<file path="src/rtl/bfm.sv">
`default_nettype none
// ============================================================================
// Module   : bfm
// Purpose  : Registered two-operand unsigned adder with a fixed, parameterised
//            pipeline latency. It accepts one operand pair on every clock, has
//            no handshake, and drives its output only from registers.
// Revision : 1.0  initial release
// ----------------------------------------------------------------------------
// Parameters
//   WIDTH    operand and result width (default 8)
//   LATENCY  rising edges from operand sampling to res_o update, 1..8
//            (default 1)
// Ports
//   clk_i    in   1      clock; all state updates on the rising edge
//   reset_i  in   1      asynchronous reset, active-low (0 = in reset)
//   A_s      in   WIDTH  operand A, sampled every rising edge
//   B_s      in   WIDTH  operand B, sampled every rising edge
//   res_o    out  WIDTH  registered sum
// Configuration
//   BFM_SAT_EN  When this macro is defined, the stage-1 adder saturates to
//               all-ones when the sum does not fit in WIDTH bits. When it is
//               undefined, the adder wraps modulo 2^WIDTH. Ports and timing
//               are the same in both builds.
// ============================================================================
module bfm #(
  parameter int WIDTH   = 8,
  parameter int LATENCY = 1
) (
  input  logic             clk_i,
  input  logic             reset_i,
  input  logic [WIDTH-1:0] A_s,
  input  logic [WIDTH-1:0] B_s,
  output logic [WIDTH-1:0] res_o
);

  // Stage-1 adder
  logic [WIDTH-1:0] w_sum;

`ifdef BFM_SAT_EN
  // Widen by one bit so that the carry-out can select the clamp value.
  logic [WIDTH:0] w_sum_full;
  assign w_sum_full = {1'b0, A_s} + {1'b0, B_s};
  assign w_sum      = w_sum_full[WIDTH] ? {WIDTH{1'b1}} : w_sum_full[WIDTH-1:0];
`else
  // The carry-out is discarded, so the result wraps modulo 2^WIDTH.
  assign w_sum = A_s + B_s;
`endif

  // Stage 1 always exists. It is the output register when LATENCY is 1.
  logic [WIDTH-1:0] r_stage1;

  always_ff @(posedge clk_i or negedge reset_i) begin
    if (!reset_i) begin
      r_stage1 <= '0;
    end else begin
      r_stage1 <= w_sum;
    end
  end

  generate
    if (LATENCY <= 1) begin : g_lat1
      assign res_o = r_stage1;
    end else begin : g_latn
      // Delay line of LATENCY-1 stages after the adder. Reset clears every
      // stage, so any result still in flight is discarded and the pipeline
      // refills from zero after release.
      logic [WIDTH-1:0] r_dly [LATENCY-1];

      always_ff @(posedge clk_i or negedge reset_i) begin
        if (!reset_i) begin
          for (int k = 0; k < LATENCY - 1; k++) begin
            r_dly[k] <= '0;
          end
        end else begin
          r_dly[0] <= r_stage1;
          for (int k = 1; k < LATENCY - 1; k++) begin
            r_dly[k] <= r_dly[k-1];
          end
        end
      end

      assign res_o = r_dly[LATENCY-2];
    end
  endgenerate

endmodule
`default_nettype wire

</file>
<file path="config.mk">
export PLATFORM = ihp-sg13g2
export DESIGN_NAME = bfm
export DESIGN_NICKNAME = d
export VERILOG_FILES = /design/src/rtl/bfm.sv
export SDC_FILE = /design/constraint.sdc
export NUM_CORES = 1
export LEC_CHECK = 0
export BUFFER_PORTS_ARGS = -buffer_cell sg13g2_buf_2
export CAP_MARGIN = 20
export CORE_AREA = 30 30 93 96
export DETAILED_ROUTE_END_ITERATION = 12
export DIE_AREA = 0 0 123 126
export PLACE_DENSITY = 0.57
export SYNTH_ARGS = -nofsm -noshare
export SYNTH_HDL_FRONTEND = slang
export SYNTH_SLANG_ARGS = --single-unit
</file>
<file path="constraint.sdc">
create_clock -name clk_i -period 2.4 [get_ports clk_i]
set_clock_uncertainty 0.2 [all_clocks]
set_input_delay 0.36 -clock clk_i [delete_from_list [all_inputs] [get_ports clk_i]]
set_output_delay 0.36 -clock clk_i [all_outputs]
set_load 0.05 [all_outputs]
</file>
==> results of run 1 <==
-- Yosys cell counts (2+ instances only) --
master and number:
a21oi_1 3, a221oi_1 3, a22oi_1 2, dfrbpq_1 8
inv_1 2, nand2_1 10, nor2_1 7, nor3_1 2
o21ai_1 7, xnor2_1 9, xor2_1 6
-- layer usage --
| metal | vias up | track usage (%) | share of wire, % |
|---|---|---|---|
| Metal1 | 281 | - | - |
| Metal2 | 192 | 5.05 | 59 |
| Metal3 | 0 | 3.02 | 41 |
| Metal4 | 0 | 0 | 0 |
| Metal5 | - | 0 | 0 |
-- logic make-up (layout without fill, tap and decap cells) --
| group | count (synthesis) | after routing | share of synthesized area [%] |
|---|---|---|---|
| AOI/OAI and AO/OA | 15 | 15 | 15.8 |
| xor gates and xnor gates | 15 | 15 | 22.0 |
| buffers and inverters | 4 | 32 | 4.40 |
| DFF | 8 | 8 | 39.6 |
| and+or+nand+nor | 23 | 23 | 18.2 |
-- final timing paths --
| kind | startpoint | end | slack (ps) | depth (start not counted) |
|---|---|---|---|---|
| worst max-delay path | A_s[4] | res_o[7] | 1080 | 8 |
| max in group asynchronous | reset_i | res_o[7] | 1720 | 1 |
| min in group asynchronous | reset_i | res_o[0] | 260 | 1 |
| worst min-delay path | B_s[0] | res_o[0] | 170 | 2 |
-- critical path: cells and delay by family --
family / cells / cell delay, ps
buf+inv: 2 / 200
compound gates: 5 / 480
xor+xnor: 1 / 100
-- area by class of cell --
class	instances	area (µm²)	share of cell area, %
timing repair buffer	27	241	19.7
inverter	2	10.9	0.889
clock buffer	3	27.2	2.22
sequential	8	392	32.0
multi-input combinational	53	553	45.2
-- per-stage QoR --
stage | utilization (%) | instance area (µm²)
4_1_cts | 30.5 | 1220
3_3_place_gp | 29.9 | 1200
2_1_floorplan | - | 989
5_1_grt | 30.5 | 1220
6_report | 30.5 | 1220
3_5_place_dp | 29.9 | 1200
-- power groups by stage --
stage | Clock [mW] | Sequential (mW) | Combinational [mW]
2_1_floorplan | 0 | 0.256 | 0.0352
3_3_place_gp | 0 | 0.214 | 0.118
3_5_place_dp | 0 | 0.213 | 0.119
4_1_cts | 0.0503 | 0.212 | 0.119
5_1_grt | 0.0556 | 0.212 | 0.126
6_report | 0.0485 | 0.212 | 0.116
==> summary.md, run 1 <==
| Metric | Value |
|---|---|
| Setup TNS | 0 ps |
| CTS H-tree depth | 1 |
| Yosys top cell area share | 39.6% |
| Detail Route Antenna Nets | 0 |
| Final Instance Count excl. Fillers | 93 |
| NetSw | 102 µW |
| DRC viols | 0 |
| Most common cell after layout, fill and taps aside | buf_2 |
| # setup viols final | 0 |
| Setup ws final | 1080 ps |
| Syn Inst Count | 65 |
| DR iter-0 viols | 7 |
| Most frequent cells in the layout | buf_2, nand2_1, xnor2_1 |
| Core footprint | 4010 µm² |
| Slew headroom | 92.8% |
| Post-CTS Resized | 0 |
| Flops & latches, synth | 8 |
| Netlist Area Pre-Place | 989 µm² |
| CTS clk-pin slew, worst paths | 40 ps |
| Max VDD drop | 0.261 mV |
| Internal power | 274 µW |
| Area growth syn-to-layout | 23.9% |
| DIE AREA | 15500 µm² |
| Fillers | 282 |
| Worst Path Required | 2220 ps |
| GRT overflow | 0 |
| Placed cells | 90 |
| Vias in the first global route | 514 |
| Share of cells above drive strength 1 | 31.2% |
| Metal3 WL | 858 µm |
| Post-DP HPWL | 1880 µm |
| Dpl ws | 933 ps |
| Starting density of the core | 24.7% |
| Net count, final | 113 |
| Worst-path fanout max | 7 |
| CP cell instances | buf_2 > buf_1 > a21oi_1 > o21ai_1 > o21ai_1 > o21ai_1 > a22oi_1 > xnor2_1 |
| CP arrival | 1140 ps |
| Routed via count | 473 |
| Flip-flop count of the largest register after layout | 8 |
| Syn_nets | 83 |
| Post-CTS Setup Bufs | 0 |
| Status | finished clean |
| Vias per cell | 5.09 |
| Crit path time final | 1320 ps |
| Max stage delay cell, worst path | buf_1 |
| Crit path top cell by count | o21ai_1 |
| CP peak stage delay | 130 ps |
| Clock Root Buffer | buf_2 |
| Synth area leaders | dfrbpq_1, xnor2_1, xor2_1 |
| Total Routing Usage GR | 1.95% |
| Avg WL per Cell | 22.6 µm |
| Crit start category | primary input |
| Clock buffer count from CTS | 3 |
| Cell taking the most area after synthesis | dfrbpq_1 |
| PD cells | 307 nW/µm² |
| Worst hold slack | 170 ps |
| Quantity of hold-fixing buffers added after cts | 0 |
| CTS sink cnt | 8 |
| Worst Tran Pin Value | 181 ps |
| I/O pin cnt | 26 |
| Clock power share | 12.9% |
| Commonest register cell after synthesis | dfrbpq_1 |
| Post-Route WL | 2110 µm |
| Sw frac | 27.1% |
| Max cap viols | 0 |
| PortBufs | 25 |
| Antenna Cells | 0 |
| Final Max Slew Viols | 0 |
| FMAX | 759 MHz |
| Comb pwr share | 30.8% |
| Drt pass-1 iters | 2 |
| Cell variety after synth | 17 |
| Row cnt | 17 |
| Sequential share of power | 56.3% |
| Crit path kind | primary input to register |
| Tapcell Cnt | 0 |
| Metal2 Wirelength | 1250 µm |
| Largest net degree at the start of global routing | 9 |
| Initial antenna violation count | 0 |
| Clock Tree Buf Depth | 2 |
| Max-fanout violation count | 0 |
| DIE WIDTH | 123 µm |
| CTS tree | done |
| Synth warn | 1 |
| Total Power | 376 µW |
| Syn avg cell area | 15.2 µm² |
| Die Span Y | 126 µm |
| First-pass GRT wire length | 3290 µm |
| Crit path capture type | register |
| Seq/Total Area, Yosys | 39.6% |
| Hold Path Class | primary input to register |
| Metal4 routed WL | 0 µm |
| Fin. Hold Viols | 0 |
| Fin crit share | 54.9% |
| RSZ-0062 raised after global routing | no |
| Leak pwr | 178 nW |
| GPL Wtd Cong | 0.508 |
(Power assumes the default switching activity.)
==> run 2: changes to the inputs <==
--- a/config.mk
+++ b/config.mk
@@ -5,12 +5,13 @@
 export SDC_FILE = /design/constraint.sdc
 export NUM_CORES = 1
 export LEC_CHECK = 0
+export ABC_AREA = 1
 export BUFFER_PORTS_ARGS = -buffer_cell sg13g2_buf_2
 export CAP_MARGIN = 20
 export CORE_AREA = 30 30 93 96
 export DETAILED_ROUTE_END_ITERATION = 12
 export DIE_AREA = 0 0 123 126
-export PLACE_DENSITY = 0.57
+export PLACE_DENSITY = 0.52
 export SYNTH_ARGS = -nofsm -noshare
 export SYNTH_HDL_FRONTEND = slang
 export SYNTH_SLANG_ARGS = --single-unit
==> constraint.sdc (replaced) <==
create_clock -name clk_i -period 1.3 [get_ports clk_i]
set_clock_uncertainty 0.2 [all_clocks]
set_input_delay 0.195 -clock clk_i [delete_from_list [all_inputs] [get_ports clk_i]]
set_output_delay 0.195 -clock clk_i [all_outputs]
set_load 0.05 [all_outputs]
==> run 2 against run 1 <==
Against the previous run: synthesized cell count is 31% lower; global-route usage is 0.44 points lower; sequential share of layout area grew 3.1 points; critical endpoint unchanged; largest power group unchanged.
==> summary.md, run 2 <==
| Metric | Value |
|---|---|
| Status | finished clean |
| Detail Route Antenna Nets | 0 (unchanged) |
| Area growth syn-to-layout | 38.7% |
| Sw frac | 25.9% (-1.2 points) |
| Metal2 Resource Use GR | 4.03% (-1.0 points) |
| Fillers | 291 (+3.2%) |
| Dpl ws | 1.27 ps (-932 ps) |
| Worst Path Required | 1130 ps (-1090 ps) |
| PortBufs | 25 (unchanged) |
| Starting density of the core | 20.1% (-4.6 points) |
| Seq/Total Area, Yosys | 48.6% (+9.0 points) |
| Total Power | 672 µW (+79%) |
| Share of cells above drive strength 1 | 50.6% (+19 points) |
| Commonest cells in the netlist | nand2_2, xor2_1, dfrbpq_1 |
| Crit path kind | primary input to register |
| Crit start category | primary input |
| Metal4 Use GR | 0% (unchanged) |
| Sequential share of power | 57.4% (+1.1 points) |
| Hold path start | B_s[0] |
| Netlist Area Pre-Place | 806 µm² (-19%) |
| DR iter-0 viols | 11 (+4) |
| # setup viols final | 0 (unchanged) |
| Max VDD drop | 2.26 mV (+770%) |
| Post-DP HPWL | 1550 µm (-18%) |
| Most common cell after layout, fill and taps aside | buf_2 |
| Count leader, synth | nand2_2 |
| GRT overflow | 0 (unchanged) |
| Clock buffer count from CTS | 3 (unchanged) |
| Fin. Hold Viols | 0 (unchanged) |
| PD cells | 601 nW/µm² (+96%) |
| Syn_nets | 63 (-24%) |
| Max-fanout violation count | 0 (unchanged) |
| Worst-path fanout max | 2 (-5) |
| Worst setup startpoint | B_s[0] |
| Flip-flop count of the largest register after layout | 8 (unchanged) |
| Crit path time final | 1140 ps |
| Max cap viols | 0 (unchanged) |
| Fin crit share | 87.6% |
| Syn Inst Count | 45 (-31%) |
| Flops & latches, synth | 8 (unchanged) |
| Internal power | 497 µW (+82%) |
| I/O pin cnt | 26 (unchanged) |
| DIE WIDTH | 123 µm (unchanged) |
| Vias in the first global route | 395 (-23%) |
| Synth area leaders | dfrbpq_1, xor2_1, nand2_2 |
| Hold Path Class | primary input to register |
| Post-CTS Resized | 0 (unchanged) |
| Setup TNS | 0 ps (unchanged) |
| Cell taking the most area after synthesis | dfrbpq_1 |
| FF+latch area | 392 µm² (unchanged) |
| Tapcell Cnt | 0 (unchanged) |
| CTS clk-pin slew, worst paths | 40 ps (about the same) |
| Post-CTS Setup Bufs | 0 (unchanged) |
| Comb pwr share | 29.4% (-1.4 points) |
| CTS H-tree depth | 1 (unchanged) |
| Worst Tran Pin Value | 138 ps (-42.7 ps) |
| Area occupied by multi-input gates | 408 µm² (-26%) |
| Die Span Y | 126 µm (unchanged) |
| Setup ws final | 161 ps (-921 ps) |
| DIE AREA | 15500 µm² (unchanged) |
| GPL Wtd Cong | 0.496 (-2.4%) |
| Total Routing Usage GR | 1.51% (-0.44 points) |
| Placed cells | 78 (-13%) |
| Vias per cell | 4.14 (-19%) |
| Core footprint | 4010 µm² (unchanged) |
| Drt pass-1 iters | 2 (unchanged) |
| Cell variety after synth | 10 (-7) |
| Crit path capture type | register |
| Slew headroom | 94.5% (+1.7 points) |
| Quantity of hold-fixing buffers added after cts | 0 (unchanged) |
| Clock Tree Buf Depth | 2 (unchanged) |
| Busiest grt layer | Metal2 |
| First-pass GRT wire length | 2370 µm (-28%) |
| CTS tree | done |
| FMAX | 878 MHz |
| Largest net degree at the start of global routing | 9 (unchanged) |
| Post-Route WL | 1650 µm (-22%) |
| CTS sink cnt | 8 (unchanged) |
| Initial antenna violation count | 0 (unchanged) |
| Leak pwr | 184 nW (+3.5%) |
| Final Instance Count excl. Fillers | 81 (-13%) |
| CP arrival | 970 ps (-170 ps) |
| Commonest register cell after synthesis | dfrbpq_1 |
| Syn avg cell area | 17.9 µm² (+18%) |
| DRC viols | 0 (unchanged) |
| Avg WL per Cell | 20.3 µm (-10%) |
| RSZ-0062 raised after global routing | no |
| Antenna Cells | 0 (unchanged) |
| Net count, final | 101 (-11%) |
| Final Max Slew Viols | 0 (unchanged) |
| Most frequent cells in the layout | buf_2, nand2_2, xor2_1 |
| Metal3 Usage GRT | 2.25% (-0.77 points) |
| Routed via count | 335 (-29%) |
| Synth warn | 1 (unchanged) |
| Clock Root Buffer | buf_2 |
| Clock power share | 13.2% (+0.3 points) |
| Row cnt | 17 (unchanged) |
| Yosys top cell area share | 48.6% (+9.0 points) |
| NetSw | 174 µW (+71%) |
run 2: changes by cell type after synthesis, moves of 2 or more:
cell      before  now
xor2_1         6   11
nand2_2        0   12
o21ai_1        7    1
nand2_1       10    7
nor3_1         2    0
a21oi_1        3    0
nor2_1         7    0
a221oi_1       3    0
xnor2_1        9    2
a22oi_1        2    0
run 2: metal layers:
metal	part of all wire, %	routed length [µm]
Metal3	43	707
Metal2	57	939
Metal4	0	0
Metal5	0	0
run 2: final timing paths:
| check | to | slack (ps) | cells past startpoint |
|---|---|---|---|
| min in group asynchronous | res_o[6] | 90 | 1 |
| hold / removal | res_o[0] | 60 | 3 |
| setup / recovery | res_o[7] | 160 | 15 |
| max in group asynchronous | res_o[0] | 790 | 1 |
run 2: cell families after synthesis:
family,synth area share [%]
flip-flops,48.6
AND/OR/NAND/NOR,26.1
XOR/XNOR,23.4
AO/OA/AOI/OAI,1.13
buffers and inverters,0.676
run 2: power by group through the flow:
stage	combinational (mW)	sequential [mW]	clock, mW
5_1_grt	0.215	0.387	0.104
2_1_floorplan	0.0550	0.462	0
3_5_place_dp	0.203	0.390	0
3_3_place_gp	0.203	0.389	0
4_1_cts	0.204	0.386	0.0910
6_report	0.197	0.386	0.0886
run 2: layout make-up:
type | count | share of cell area [%]
Clock buffer | 3 | 2.44
Inverter | 1 | 0.487
Multi-Input combinational cell | 36 | 36.5
Sequential cell | 8 | 35.1
Timing Repair Buffer | 33 | 25.5
run 2: per-stage QoR:
stage / hold WS [ps] / area [µm²] / utilization (%)
after global placement: 219 / 1090 / 27.2
after detailed placement: 215 / 1090 / 27.2
after CTS: 59.6 / 1120 / 27.9
after global routing: 58.0 / 1120 / 27.9
after floorplan: 68.2 / 806 / -
final: 60.2 / 1120 / 27.9
run 2: critical path: stages:
cell and delay, ps:
buf_2 60, nand2_2 50, o21ai_1 110, nand2_1 80, nand2_2 50, nand2_2 40
nand2_2 40, nand2_2 40, nand2_2 40, nand2_2 50, nand2_2 50, nand2_2 60
nand2_2 40, nand2_2 40, nand2_2 30
